**src/rtl/sync_lock_ctrl_if.sv**
```systemverilog
// Signal bundle between the genlock controller and its environment:
// the raw CPS2 sync inputs plus the resync strobes, lock status and measurements.
interface sync_lock_ctrl_if;
   logic        HSYNC_in;
   logic        VSYNC_in;
   logic        resync_h;
   logic        resync_v;
   logic        locked;
   logic        pattern_sel;
   logic [1:0]  state;
   logic [11:0] hs_period;
   logic [10:0] lines_per_frame;

   modport master (
      output HSYNC_in, VSYNC_in,
      input  resync_h, resync_v, locked, pattern_sel, state, hs_period, lines_per_frame
   );

   modport slave (
      input  HSYNC_in, VSYNC_in,
      output resync_h, resync_v, locked, pattern_sel, state, hs_period, lines_per_frame
   );
endinterface

```
**src/rtl/sync_lock_ctrl.sv**
```systemverilog
// Genlock controller: measures incoming HSYNC/VSYNC timing, qualifies each frame,
// runs the lock FSM and issues resync strobes to the 640x480 timing generator.
module sync_lock_ctrl #(
   parameter int unsigned H_TOTAL       = 800,
   parameter int unsigned V_TOTAL       = 524,
   parameter int unsigned H_TOL         = 4,
   parameter int unsigned V_TOL         = 2,
   parameter int unsigned LOCK_FRAMES   = 3,
   parameter int unsigned UNLOCK_FRAMES = 4,
   parameter int unsigned TIMEOUT_CYC   = 838400
) (
   input  logic            clk25,
   input  logic            reset_n,
   sync_lock_ctrl_if.slave bus
);

   typedef enum logic [1:0] {
      FREERUN = 2'd0,
      ACQUIRE = 2'd1,
      LOCKED  = 2'd2,
      HOLD    = 2'd3
   } state_t;

   localparam logic [11:0] HCYC_MAX = 12'hFFF;
   localparam logic [10:0] LCNT_MAX = 11'h7FF;
   localparam logic [19:0] TMO_LAST = 20'(TIMEOUT_CYC - 1);
   localparam logic [3:0]  LOCK_N   = 4'(LOCK_FRAMES);
   localparam logic [3:0]  UNLOCK_N = 4'(UNLOCK_FRAMES);
   localparam logic [12:0] H_REF    = 13'(H_TOTAL);
   localparam logic [12:0] V_REF    = 13'(V_TOTAL);
   localparam logic [12:0] H_LIM    = 13'(H_TOL);
   localparam logic [12:0] V_LIM    = 13'(V_TOL);

   logic        hs_s1_q, hs_s2_q, hs_prev_q;
   logic        vs_s1_q, vs_s2_q, vs_prev_q;
   logic [11:0] hcyc_q, hcyc_d;
   logic [11:0] hs_period_q, hs_period_d;
   logic [10:0] lcnt_q, lcnt_d;
   logic [10:0] lpf_q, lpf_d;
   logic [19:0] vage_q, vage_d;
   state_t      state_q, state_d;
   logic [3:0]  gcnt_q, gcnt_d;
   logic [3:0]  bcnt_q, bcnt_d;
   logic        hpend_q, hpend_d;
   logic        resync_h_q, resync_h_d;
   logic        resync_v_q, resync_v_d;

   logic               hs_fall_s, vs_fall_s, tmo_s;
   logic               good_s, good_ev_s, bad_ev_s;
   logic signed [12:0] h_err_s, l_err_s;
   logic        [12:0] h_abs_s, l_abs_s;

   assign hs_fall_s = hs_prev_q & ~hs_s2_q;
   assign vs_fall_s = vs_prev_q & ~vs_s2_q;

   // Measurement counters, frame qualification and timeout detection.
   always_comb begin
      hcyc_d      = (hcyc_q == HCYC_MAX) ? HCYC_MAX : hcyc_q + 12'd1;
      hs_period_d = hs_period_q;
      lcnt_d      = lcnt_q;
      lpf_d       = lpf_q;
      if (hs_fall_s) begin
         hcyc_d      = 12'd1;
         hs_period_d = hcyc_q;
      end else begin
         hs_period_d = hs_period_q;
      end
      // A coincident hs_fall is deliberately dropped from the line count.
      if (vs_fall_s) begin
         lpf_d  = lcnt_q;
         lcnt_d = 11'd0;
      end else if (hs_fall_s) begin
         lcnt_d = (lcnt_q == LCNT_MAX) ? LCNT_MAX : lcnt_q + 11'd1;
      end else begin
         lcnt_d = lcnt_q;
      end

      h_err_s = $signed({1'b0, hs_period_q}) - $signed(H_REF);
      l_err_s = $signed({2'b00, lcnt_q}) - $signed(V_REF);
      h_abs_s = h_err_s[12] ? 13'(-h_err_s) : 13'(h_err_s);
      l_abs_s = l_err_s[12] ? 13'(-l_err_s) : 13'(l_err_s);
      good_s  = (h_abs_s <= H_LIM) && (l_abs_s <= V_LIM);

      tmo_s  = ~vs_fall_s & (vage_q == TMO_LAST);
      vage_d = (vs_fall_s | tmo_s) ? 20'd0 : vage_q + 20'd1;

      good_ev_s = vs_fall_s & good_s;
      bad_ev_s  = (vs_fall_s & ~good_s) | tmo_s;
   end

   // Lock FSM next-state and resync strobe generation.
   always_comb begin
      state_d = state_q;
      gcnt_d  = gcnt_q;
      bcnt_d  = bcnt_q;
      case (state_q)
         FREERUN: begin
            if (good_ev_s) begin
               state_d = (LOCK_N == 4'd1) ? LOCKED : ACQUIRE;
               gcnt_d  = (LOCK_N == 4'd1) ? 4'd0 : 4'd1;
            end else begin
               gcnt_d = 4'd0;
            end
         end
         ACQUIRE: begin
            if (good_ev_s) begin
               state_d = (gcnt_q + 4'd1 == LOCK_N) ? LOCKED : ACQUIRE;
               gcnt_d  = (gcnt_q + 4'd1 == LOCK_N) ? 4'd0 : gcnt_q + 4'd1;
            end else if (bad_ev_s) begin
               state_d = FREERUN;
               gcnt_d  = 4'd0;
            end else begin
               gcnt_d = gcnt_q;
            end
         end
         LOCKED: begin
            if (bad_ev_s) begin
               state_d = (UNLOCK_N == 4'd1) ? FREERUN : HOLD;
               bcnt_d  = (UNLOCK_N == 4'd1) ? 4'd0 : 4'd1;
            end else begin
               bcnt_d = 4'd0;
            end
         end
         HOLD: begin
            if (good_ev_s) begin
               state_d = LOCKED;
               bcnt_d  = 4'd0;
            end else if (bad_ev_s) begin
               state_d = (bcnt_q + 4'd1 == UNLOCK_N) ? FREERUN : HOLD;
               bcnt_d  = (bcnt_q + 4'd1 == UNLOCK_N) ? 4'd0 : bcnt_q + 4'd1;
            end else begin
               bcnt_d = bcnt_q;
            end
         end
         default: begin
            state_d = FREERUN;
            gcnt_d  = 4'd0;
            bcnt_d  = 4'd0;
         end
      endcase

      resync_v_d = good_ev_s & ((state_q == LOCKED) | (state_q == HOLD));
      resync_h_d = hpend_q & hs_fall_s & ~resync_v_d;
      if ((state_d == FREERUN) || (state_d == ACQUIRE)) begin
         hpend_d = 1'b0;
      end else if (resync_v_d) begin
         hpend_d = 1'b1;
      end else if (resync_h_d) begin
         hpend_d = 1'b0;
      end else begin
         hpend_d = hpend_q;
      end
   end

   // All state: synchronizers, counters, FSM and registered strobes.
   always_ff @(posedge clk25 or negedge reset_n) begin
      if (!reset_n) begin
         hs_s1_q     <= 1'b1;
         hs_s2_q     <= 1'b1;
         hs_prev_q   <= 1'b1;
         vs_s1_q     <= 1'b1;
         vs_s2_q     <= 1'b1;
         vs_prev_q   <= 1'b1;
         hcyc_q      <= 12'd0;
         hs_period_q <= 12'd0;
         lcnt_q      <= 11'd0;
         lpf_q       <= 11'd0;
         vage_q      <= 20'd0;
         state_q     <= FREERUN;
         gcnt_q      <= 4'd0;
         bcnt_q      <= 4'd0;
         hpend_q     <= 1'b0;
         resync_h_q  <= 1'b0;
         resync_v_q  <= 1'b0;
      end else begin
         hs_s1_q     <= bus.HSYNC_in;
         hs_s2_q     <= hs_s1_q;
         hs_prev_q   <= hs_s2_q;
         vs_s1_q     <= bus.VSYNC_in;
         vs_s2_q     <= vs_s1_q;
         vs_prev_q   <= vs_s2_q;
         hcyc_q      <= hcyc_d;
         hs_period_q <= hs_period_d;
         lcnt_q      <= lcnt_d;
         lpf_q       <= lpf_d;
         vage_q      <= vage_d;
         state_q     <= state_d;
         gcnt_q      <= gcnt_d;
         bcnt_q      <= bcnt_d;
         hpend_q     <= hpend_d;
         resync_h_q  <= resync_h_d;
         resync_v_q  <= resync_v_d;
      end
   end

   assign bus.resync_h        = resync_h_q;
   assign bus.resync_v        = resync_v_q;
   assign bus.state           = state_q;
   assign bus.locked          = state_q[1];
   assign bus.pattern_sel     = ~state_q[1];
   assign bus.hs_period       = hs_period_q;
   assign bus.lines_per_frame = lpf_q;

endmodule
```
**src/flat_wrapper.sv**
```systemverilog
// flat-port wrapper written by rule: the top's interface ports become plain ports
module sync_lock_ctrl_flat 
#(
   parameter int unsigned H_TOTAL       = 800,
   parameter int unsigned V_TOTAL       = 524,
   parameter int unsigned H_TOL         = 4,
   parameter int unsigned V_TOL         = 2,
   parameter int unsigned LOCK_FRAMES   = 3,
   parameter int unsigned UNLOCK_FRAMES = 4,
   parameter int unsigned TIMEOUT_CYC   = 838400
)
  (clk25, reset_n, bus_HSYNC_in, bus_VSYNC_in, bus_resync_h, bus_resync_v, bus_locked, bus_pattern_sel, bus_state, bus_hs_period, bus_lines_per_frame);
  sync_lock_ctrl_if bus_i ();
  input  logic clk25;
  input  logic reset_n;
  input wire logic [$bits(bus_i.HSYNC_in)-1:0] bus_HSYNC_in;
  input wire logic [$bits(bus_i.VSYNC_in)-1:0] bus_VSYNC_in;
  output wire logic [$bits(bus_i.resync_h)-1:0] bus_resync_h;
  output wire logic [$bits(bus_i.resync_v)-1:0] bus_resync_v;
  output wire logic [$bits(bus_i.locked)-1:0] bus_locked;
  output wire logic [$bits(bus_i.pattern_sel)-1:0] bus_pattern_sel;
  output wire logic [$bits(bus_i.state)-1:0] bus_state;
  output wire logic [$bits(bus_i.hs_period)-1:0] bus_hs_period;
  output wire logic [$bits(bus_i.lines_per_frame)-1:0] bus_lines_per_frame;
  assign bus_i.HSYNC_in = bus_HSYNC_in;
  assign bus_i.VSYNC_in = bus_VSYNC_in;
  assign bus_resync_h = bus_i.resync_h;
  assign bus_resync_v = bus_i.resync_v;
  assign bus_locked = bus_i.locked;
  assign bus_pattern_sel = bus_i.pattern_sel;
  assign bus_state = bus_i.state;
  assign bus_hs_period = bus_i.hs_period;
  assign bus_lines_per_frame = bus_i.lines_per_frame;
  sync_lock_ctrl #(.H_TOTAL(H_TOTAL), .V_TOTAL(V_TOTAL), .H_TOL(H_TOL), .V_TOL(V_TOL), .LOCK_FRAMES(LOCK_FRAMES), .UNLOCK_FRAMES(UNLOCK_FRAMES), .TIMEOUT_CYC(TIMEOUT_CYC)) u_core (.clk25(clk25), .reset_n(reset_n), .bus(bus_i));
endmodule
```
**config.mk**
```make
export PLATFORM = asap7
export DESIGN_NAME = sync_lock_ctrl_flat
export DESIGN_NICKNAME = d
export VERILOG_FILES = /design/src/rtl/sync_lock_ctrl_if.sv /design/src/rtl/sync_lock_ctrl.sv /design/src/flat_wrapper.sv
export SDC_FILE = /design/constraint.sdc
export NUM_CORES = 1
export LEC_CHECK = 0
export BUFFER_PORTS_ARGS = -buffer_cell BUFx2_ASAP7_75t_R
export CELL_PAD_IN_SITES_DETAIL_PLACEMENT = 0
export CELL_PAD_IN_SITES_GLOBAL_PLACEMENT = 1
export CORE_ASPECT_RATIO = 1.25
export CORE_MARGIN = 1
export CORE_UTILIZATION = 37
export CORNER = BC
export DETAILED_ROUTE_END_ITERATION = 10
export HOLD_SLACK_MARGIN = 12.0
export PLACE_DENSITY = 0.78
export RECOVER_POWER = 100
export SLEW_MARGIN = 10
export SYNTH_ARGS = -nofsm -noshare
export SYNTH_HDL_FRONTEND = slang
export SYNTH_SLANG_ARGS = --single-unit
```
**constraint.sdc**
```tcl
# times in ps, capacitances in fF
create_clock -name clk25 -period 310 [get_ports clk25]
set_input_delay 46.5 -clock clk25 [delete_from_list [all_inputs] [get_ports clk25]]
set_output_delay 46.5 -clock clk25 [all_outputs]
set_load 10 [all_outputs]
```
==> summary.md, run 1 <==
| Metric | Value |
|---|---|
| Crit Path Class | `reg -> reg` |
| Setup-failing EPs final | `0` |
| Slew at the pin closest to its max-slew limit | `167 ps` |
| Drt first pass iters | `4` |
| Ant diodes | `0` |
| Avg Vias per Cell | `6.43` |
| CP cell instances | `OR4x2, OR5x2, OR4x2, OR5x1, OR3x2, OR3x2, XNOR2x1, AND2x2` |
| Post-DRT Antenna Nets | `0` |
| Clock Power Share | `27.7%` |
| Worst Path Arrival | `335 ps` |
| Switch Pwr | `0.346 mW` |
| Die Area | `254 sq um` |
| Clk slew on worst S/H paths | `20 ps` |
| Netlist Area Pre-Place | `71.9 sq um` |
| WL/cell | `1.72 microns` |
| CP max stage cell | `DFFASRHQNx1` |
| Max Cap Viol | `0` |
| Drt drc | `0` |
| Total vias in the final route | `4817` |
| Total wire length | `1.29 mm` |
| DP HPWL | `963 microns` |
| Initial Util | `37.6%` |
| Syn avg cell area | `0.143 sq um` |
| Main flop type after synthesis | `DFFASRHQNx1` |
| Post-Synthesis Cells | `504` |
| Clk sinks | `85` |
| Status | `complete, no violations` |
| Unrepaired setup endpoints after global routing | `false` |
| Warnings from Yosys | `1` |
| CP max stage delay | `51 ps` |
| P_leak | `43.0 nW` |
| Remaining global-route overflow | `0` |
| Final Max Slew Viols | `0` |
| Largest net degree at the start of global routing | `51` |
| Minimum clock period | `300 ps` |
| Share of layout cells above drive strength 1 | `33.4%` |
| Logic pwr share | `32.5%` |
| Skew-Pair Late Insertion Delay | `49 ps` |
| Clock skew | `3.36 ps` |
| CP delay by family, top | `simple AND/OR/NAND/NOR gates` |
| First-pass GRT wire length | `2.16 mm` |
| Core footprint | `191 sq um` |
| Initial DRC count | `83` |
| Worst vdd ir | `3.06 mV` |
| Commonest non-fill, non-tap cells in the layout | `DFFASRHQNx1 (85), TIEHIx1 (85), INVx1 (54)` |
| Hold WS | `10.7 ps` |
| Total Nets Final | `635` |
| Unique masters post-synth | `39` |
| Net Sw Frac | `38.6%` |
| CP Launch Type | `flip-flop` |
| GP Congestion | `0.537` |
| PD cells | `10800 nW/um^2` |
| Rows | `57` |
| Number of global-route vias before repair | `4668` |
| Max Buffers Root-to-Sink | `2` |
| Worst slew margin | `47.8%` |
| Pwr Total | `0.897 mW` |
| Seq pwr share | `39.8%` |
| I/O Pins | `33` |
| H-tree depth | `3` |
| Final hold vios | `0` |
| Ys async rst share | `100%` |
| CP max FO | `5` |
| Port bufs | `32` |
| Internal power | `0.550 mW` |
| Bufs and invs on worst path | `0` |
| Die Span Y | `17.6 microns` |
| Die Wd | `14.5 microns` |
| #FFs+latches synth | `85` |
| Post-synthesis sequential area ratio | `44.8%` |
| CTS tree | `done` |
| Fmax | `3340 MHz` |
| Root Buffer | `BUFx4` |
| Crit share post-route | `96.7%` |
| Worst path required time | `345 ps` |
| CP endpoint kind | `flip-flop` |
| CTS Buf Count | `9` |
| Class of the tightest hold or removal check | `in -> async` |
| Aggregate negative setup slack | `0 ps` |
| All-Layer GR Usage | `6.46%` |
| Syn-to-layout area delta | `15.4%` |
-- power groups by stage --
stage,Clock (mW),Sequential [mW],Combinational (mW)
2_1_floorplan,0,0.362,0.238
3_3_place_gp,0,0.365,0.287
3_5_place_dp,0,0.367,0.289
4_1_cts,0.253,0.358,0.291
5_1_grt,0.265,0.360,0.303
6_report,0.248,0.357,0.291
-- state kept, by name, summed over array words and instances, names as in the netlist --
register                    cells
u_core.bcnt_q                   4
u_core.bus.hs_period           12
u_core.bus.lines_per_frame     11
u_core.bus.resync_h             1
u_core.bus.resync_v             1
u_core.bus.state                2
u_core.gcnt_q                   4
u_core.hcyc_q                  12
u_core.hpend_q                  1
u_core.hs_prev_q                1
u_core.hs_s1_q                  1
u_core.hs_s2_q                  1
u_core.lcnt_q                  11
u_core.vage_q                  20
u_core.vs_prev_q                1
u_core.vs_s1_q                  1
u_core.vs_s2_q                  1
-- repair_timing --
item,CTS,global route
setup endpoints to repair,0,1
setup buffers,0,1
gates resized for setup,0,0
hold buffers,4,0
hold endpoints to repair,2,0
-- cells in the mapped netlist, types with 2 or more instances --
master,n,area share (%)
BUFx4f,2,0.32
OR2x4,3,0.49
INVx1,54,3.3
DFFASRHQNx1,85,45
AO21x1,15,1.8
NOR2x1,10,1.2
OAI21x1,21,3.4
OR2x2,17,2.1
NAND3x1,3,0.67
OR5x1,2,0.32
NAND2x1,46,5.6
XOR2x2,12,2.7
OR3x4,4,0.73
AND4x1,12,1.7
XNOR2x2,10,2.2
AOI22x1,2,0.41
OA211x2,12,1.9
AND2x2,24,2.9
AND5x1,8,1.3
OR3x1,26,3.2
AOI21x1,7,1.1
OR3x2,2,0.28
AO31x2,2,0.65
BUFx2,25,2.5
OR4x1,6,0.85
AND3x1,32,3.9
OR4x2,2,0.32
AO32x1,2,0.32
AO22x1,2,0.37
AOI211x1,2,0.49
OA21x2,46,6.5
-- cells by family after synthesis --
| group | count (synthesis) | share of synthesized area (%) |
|---|---|---|
| and+or+nand+nor | 199 | 25.9 |
| xor gates and xnor gates | 23 | 5.15 |
| other | 1 | 0.0609 |
| DFF | 85 | 44.8 |
| buffers and inverters | 82 | 6.27 |
| AOI/OAI and AO/OA | 114 | 17.8 |
-- layer usage --
| metal | GRT usage, % | routed length, microns | vias up |
|---|---|---|---|
| M1 | - | - | 1883 |
| M2 | 13.4 | 471 | 2711 |
| M3 | 14.5 | 709 | 195 |
| M4 | 1.93 | 85 | 28 |
| M5 | 1.45 | 25 | 0 |
| M6 | 0 | 0 | 0 |
| M7 | 0 | 0 | - |
-- cell type report --
| class | instances | area (sq um) |
|---|---|---|
| Inverter | 54 | 2.36 |
| Tie cell | 85 | 3.72 |
| Timing Repair Buffer | 60 | 4.69 |
| Clock inverter | 3 | 0.248 |
| Multi-Input combinational cell | 336 | 35.1 |
| Fill cell | 975 | 108 |
| Tap cell | 114 | 3.32 |
| Sequential cell | 85 | 32.2 |
| Clock buffer | 12 | 1.30 |
-- metrics by stage --
stage / utilization, % / instance area [sq um] / worst slack [ps] / instances
final: 43.4 / 83.0 / 10.4 / 749
after global routing: 43.4 / 83.0 / 6.27 / 749
after CTS: 43.4 / 83.0 / 3.59 / 748
after detailed placement: 42.5 / 81.2 / 6.67 / 729
after global placement: 42.5 / 81.2 / 10.5 / 729
after floorplan: - / 75.6 / 0.715 / 588
-- worst paths after layout --
kind / start / to / slack [ps] / cells past startpoint
max: u_core.vage_q[2] / u_core.vage_q[19] / 10 / 8
min: reset_n / u_core.lcnt_q[9] / 11 / 1
max reg2reg: u_core.vage_q[2] / u_core.vage_q[19] / 10 / 8
min reg2reg: u_core.vs_s1_q / u_core.vs_s2_q / 31 / 1
max in group asynchronous: reset_n / u_core.gcnt_q[3] / 181 / 2
min in group clk25: bus_VSYNC_in / u_core.vs_s1_q / 19 / 3
No activity file was read; power rests on OpenSTA's default activity.
==> inputs of run 2 (changes only) <==
Settings changed: RECOVER_POWER 100 to 25.
==> run 2 against run 1 <==
  * Clock power is essentially flat
  * Total power about the same
  * Flip-flop and latch count unchanged
  * Non-clock buffer count unchanged
  * Critical path depth stayed put
  * Sequential share of layout area is essentially flat
  * Critical endpoint unchanged
  * Largest cell class unchanged
  * Highest routed layer unchanged
==> summary.md, run 2 (same netlist as run 1, synthesis figures left out) <==
| Metric | Value |
|---|---|
| Status | `complete, no violations` |
| Initial DRC count | `85` |
| Unrepaired setup endpoints after global routing | `false` |
| Remaining global-route overflow | `0` |
| Syn-to-layout area delta | `15.5%` |
| Setup-failing EPs final | `0` |
| Total Nets Final | `635` |
| Core footprint | `191 sq um` |
| Drt first pass iters | `4` |
| Number of global-route vias before repair | `4668` |
| Class of the tightest hold or removal check | `in -> async` |
| Max Cap Viol | `0` |
| Largest net degree at the start of global routing | `51` |
| Final hold vios | `0` |
| CP Launch Type | `flip-flop` |
| Ant diodes | `0` |
| GP Congestion | `0.537` |
| PD cells | `10800 nW/um^2` |
| FF/Latch Area | `32.2 sq um` |
| Area of the multi-input gates | `35.1 sq um` |
| Slew at the pin closest to its max-slew limit | `167 ps` |
| Total wire length | `1.29 mm` |
| Worst vdd ir | `3.06 mV` |
| Die Area | `254 sq um` |
| Final instance area | `83.0 sq um` |
| P_leak | `43.2 nW` |
| Max Buffers Root-to-Sink | `2` |
| Worst path required time | `345 ps` |
| Skew-Pair Late Insertion Delay | `49 ps` |
| Final Max Slew Viols | `0` |
| Placed inst area | `81.2 sq um` |
| Clk slew on worst S/H paths | `20 ps` |
| Fmax | `3330 MHz` |
| First-pass GRT wire length | `2.16 mm` |
| Worst Path Arrival | `335 ps` |
| Die Wd | `14.5 microns` |
| Share of layout cells above drive strength 1 | `33.4%` |
| Rows | `57` |
| CP max stage cell | `DFFASRHQNx1` |
| Port bufs | `32` |
| Aggregate negative setup slack | `0 ps` |
| Crit share post-route | `96.9%` |
| CTS tree | `done` |
| I/O Pins | `33` |
| CP max FO | `5` |
| Reg with most FFs | `u_core.vage_q` |
| All-Layer GR Usage | `6.46%` |
| Post-CTS sizing | `0` |
| Clk sinks | `85` |
| Root Buffer | `BUFx4` |
| Minimum clock period | `300 ps` |
| CP cell instances | `OR4x2, OR5x2, OR4x2, OR5x1, OR3x2, OR3x2, XNOR2x1, AND2x2` |
| Initial Util | `37.6%` |
| Die Span Y | `17.6 microns` |
| WL/cell | `1.72 microns` |
| DP HPWL | `963 microns` |
| Drt drc | `0` |
| Commonest non-fill, non-tap cells in the layout | `DFFASRHQNx1 (85), TIEHIx1 (85), INVx1 (54)` |
| Fillers | `974` |
| CP max stage delay | `51 ps` |
| Crit Path Class | `reg -> reg` |
| Worst slew margin | `47.8%` |
| Max reg flops | `20` |
| CP endpoint kind | `flip-flop` |
| Clock skew | `3.28 ps` |
| Post-DRT Antenna Nets | `0` |
| H-tree depth | `3` |
| Total vias in the final route | `4832` |
| CTS Buf Count | `9` |
| Avg Vias per Cell | `6.45` |
[run 2: changes by cell type in the layout (fill, tap and decap cells not counted)]
cell   delta
BUFx3     +5
BUFx2     -5
[run 2: layout make-up]
class	instances	area share [%]
Sequential cell	85	38.8
Tie cell	85	4.48
Tap cell	114	4.00
Multi-Input combinational cell	336	42.3
Clock inverter	3	0.298
Inverter	54	2.84
Clock buffer	12	1.56
Timing Repair Buffer	60	5.74
[run 2: critical path: cells and delay by family, from the launching register on]
kind / cells / cell delay (ps)
xor gates and xnor gates: 1 / 9
DFF: 1 / 51
and+or+nand+nor: 7 / 226
[run 2: timing repair]
item,4_1_cts,5_1_grt
setup buffers,0,1
hold endpoints to repair,2,0
hold buffers,4,0
endpoints found under the setup margin,0,1
[run 2: per-stage QoR]
step	util [%]	power (mW)	worst slack, ps	std cells	hold slack (ps)
finish	43.4	0.897	9.69	749	10.9
global route	43.4	0.928	5.62	749	14.1
CTS	43.4	0.902	3.59	748	17.6
detailed placement	42.5	0.656	6.67	729	31.7
global placement	42.5	0.653	10.5	729	31.1
floorplan	-	0.600	0.715	588	20.7
[run 2: worst paths after layout]
check                                 start                end  slack (ps)  cells past startpoint
setup / recovery           u_core.vage_q[2]  u_core.vage_q[19]          10                      8
hold reg to reg              u_core.vs_s1_q     u_core.vs_s2_q          31                      1
max in group asynchronous           reset_n   u_core.gcnt_q[3]         181                      2
hold / removal                      reset_n   u_core.lcnt_q[9]          11                      1
min in group clk25             bus_VSYNC_in     u_core.vs_s1_q          19                      3
setup reg to reg           u_core.vage_q[2]  u_core.vage_q[19]          10                      8
[run 2: routing by layer]
metal / track usage [%] / up-vias / routed length (microns)
M3: 14.5 / 200 / 710
M1: - / 1883 / -
M7: 0 / - / 0
M4: 1.93 / 27 / 85
M5: 1.45 / 0 / 25
M2: 13.4 / 2722 / 470
M6: 0 / 0 / 0
[run 2: report_power, final]
group          total, mW  switching, mW  internal [mW]
sequential         0.357         0.0329          0.324
clock              0.248          0.143          0.105
combinational      0.291          0.170          0.121
total              0.897          0.346          0.551
==> inputs of run 3 (changes only) <==
Settings changed: GPL_TIMING_DRIVEN from default to 0, PLACE_DENSITY 0.78 to 0.75.
Clock period 310 ps to 280 ps, I/O delays scaled along.
==> run 3 against run 2 <==
  * Global-route usage rose by 0.11 points
  * Cell area rose by 6.0%
  * Sequential power rose by 8.1%
  * Total power rose by 18%
  * Routed wire length rose by 2.2%
  * Die area did not move
  * Clock-buffer cell count rose by 2
  * Combinational power rose by 22%
  * First-iteration DRC count fell by 5.9%
==> summary.md, run 3 (same netlist as run 1, synthesis figures left out) <==
| Metric | Value |
|---|---|
| CP max FO | `8` |
| Largest net degree at the start of global routing | `34` |
| Final hold vios | `0` |
| CP Launch Type | `flip-flop` |
| Max Buffers Root-to-Sink | `2` |
| Clock skew | `3.50 ps` |
| All-Layer GR Usage | `6.56%` |
| Share of layout cells above drive strength 1 | `38.2%` |
| Worst slew margin | `68.5%` |
| Ant diodes | `0` |
| Number of global-route vias before repair | `4671` |
| Drt first pass iters | `4` |
| GP Congestion | `0.552` |
| Root Buffer | `BUFx4` |
| Port bufs | `32` |
| Final core occ | `46.0%` |
| CTS tree | `done` |
| Worst vdd ir | `3.00 mV` |
| Remaining global-route overflow | `0` |
| Final Max Slew Viols | `0` |
| Core footprint | `191 sq um` |
| Max reg flops | `20` |
| Post-Layout Cell Count | `787` |
| Setup-failing EPs final | `0` |
| GR peak layer | `M3` |
| I/O Pins | `33` |
| Rows | `57` |
| CTS Buf Count | `9` |
| Initial Util | `37.6%` |
| Worst Path Arrival | `312 ps` |
| Class of the tightest hold or removal check | `in -> async` |
| Minimum clock period | `277 ps` |
| Commonest non-fill, non-tap cells in the layout | `DFFASRHQNx1 (85), TIEHIx1 (85), BUFx2 (60)` |
| Fmax | `3610 MHz` |
| First-pass GRT wire length | `2.18 mm` |
| H-tree depth | `3` |
| Post-DRT Antenna Nets | `0` |
| Total wire length | `1.32 mm` |
| Unrepaired setup endpoints after global routing | `true` |
| Grt M2 use | `13.5%` |
| Fillers | `998` |
| Max Cap Viol | `0` |
| Pre-CTS WS | `-35.8 ps` |
| Avg Vias per Cell | `6.35` |
| Initial DRC count | `80` |
| P_leak | `49.1 nW` |
| Status | `complete, no violations` |
| Worst path required time | `315 ps` |
| Die Span Y | `17.6 microns` |
| CP endpoint kind | `flip-flop` |
| M4 usage in global routing | `1.73%` |
| Drt drc | `0` |
| Aggregate negative setup slack | `0 ps` |
| Final WS setup | `2.75 ps` |
| DP HPWL | `964 microns` |
| PD cells | `12100 nW/um^2` |
| Cells after DPL | `736` |
| Reg with most FFs | `u_core.vage_q` |
| Clk slew on worst S/H paths | `18 ps` |
| Crit share post-route | `99.0%` |
| Die Area | `254 sq um` |
| Slew at the pin closest to its max-slew limit | `101 ps` |
| M3 Use GR | `14.8%` |
| Syn-to-layout area delta | `22.4%` |
| Die Wd | `14.5 microns` |
| Total Nets Final | `672` |
| Total vias in the final route | `4996` |
| Skew-Pair Late Insertion Delay | `49 ps` |
| WL/cell | `1.68 microns` |
| Crit Path Class | `reg -> reg` |
| Clk sinks | `85` |
## run 3: cell types whose count changed in the layout (fill, tap and decap cells not counted), moves of 2 or more
| cell | delta |
|---|---|
| BUFx3 | +6 |
| NOR2x1 | -2 |
| BUFx6f | +6 |
| BUFx2 | +21 |
| BUFx8 | +2 |
| AND2x4 | +2 |
| AND5x1 | -3 |
| NOR2x2 | +2 |
| AND5x2 | +3 |
| AND2x2 | -2 |
## run 3: per-stage QoR
stage          hold WS (ps)  instance area, sq um  power (mW)
2_1_floorplan          16.2                  75.9       0.666
3_3_place_gp           31.2                  81.6       0.717
6_report               16.4                  88.0        1.06
3_5_place_dp           31.3                  82.2       0.723
5_1_grt                17.8                  88.0        1.10
4_1_cts                19.4                  87.1        1.06
## run 3: worst paths after layout
kind / start / slack [ps] / depth (start not counted) / to
setup / recovery: u_core.lcnt_q[5] / 3 / 10 / u_core.bus.state[0]
hold / removal: reset_n / 16 / 2 / u_core.vage_q[3]
setup reg to reg: u_core.lcnt_q[5] / 3 / 10 / u_core.bus.state[0]
hold reg to reg: u_core.hs_s1_q / 31 / 1 / u_core.hs_s2_q
max in group asynchronous: reset_n / 181 / 3 / u_core.gcnt_q[1]
min in group clk25: bus_VSYNC_in / 26 / 4 / u_core.vs_s1_q
## run 3: cell type report
cell class / instances / area [sq um] / share of cell area, %
multi-input cells: 336 / 35.9 / 40.8
inverters: 54 / 2.36 / 2.68
flip-flops and latches: 85 / 32.2 / 36.6
clock buffers: 14 / 1.81 / 2.05
repair buffers: 71 / 6.18 / 7.03
tie cells: 85 / 3.72 / 4.23
well taps: 114 / 3.32 / 3.78
clock inverters: 2 / 0.146 / 0.166
plain buffers: 26 / 2.29 / 2.60
## run 3: power breakdown
group / internal (mW) / switching [mW] / leakage, nW
clock: 0.165 / 0.154 / 1.59
sequential: 0.359 / 0.0271 / 9.11
combinational: 0.152 / 0.204 / 38.4
## run 3: layer usage
metal / wire [microns] / part of all wire [%]
M2: 500 / 38
M3: 729 / 55
M4: 62 / 4.7
M5: 28 / 2.1
M6: 0 / 0
M7: 0 / 0
## run 3: repair_timing
| item | 4_1_cts | 5_1_grt |
|---|---|---|
| setup buffers | 20 | 10 |
| endpoints found under the setup margin | 25 | 19 |
| pin swaps | 11 | 11 |
| resized for setup | 15 | 8 |
| hold buffers | 7 | 0 |
| hold endpoints to repair | 25 | 0 |
## run 3: critical path: stages, from the launching register on
cell and delay (ps):
DFFASRHQNx1 44, BUFx6f 16, OA211x2 29, AOI22x1 18
BUFx6f 20, AO21x1 14, XNOR2x2 21, AND5x2 32
AND4x2 36, AND2x4 17, OA21x2 15
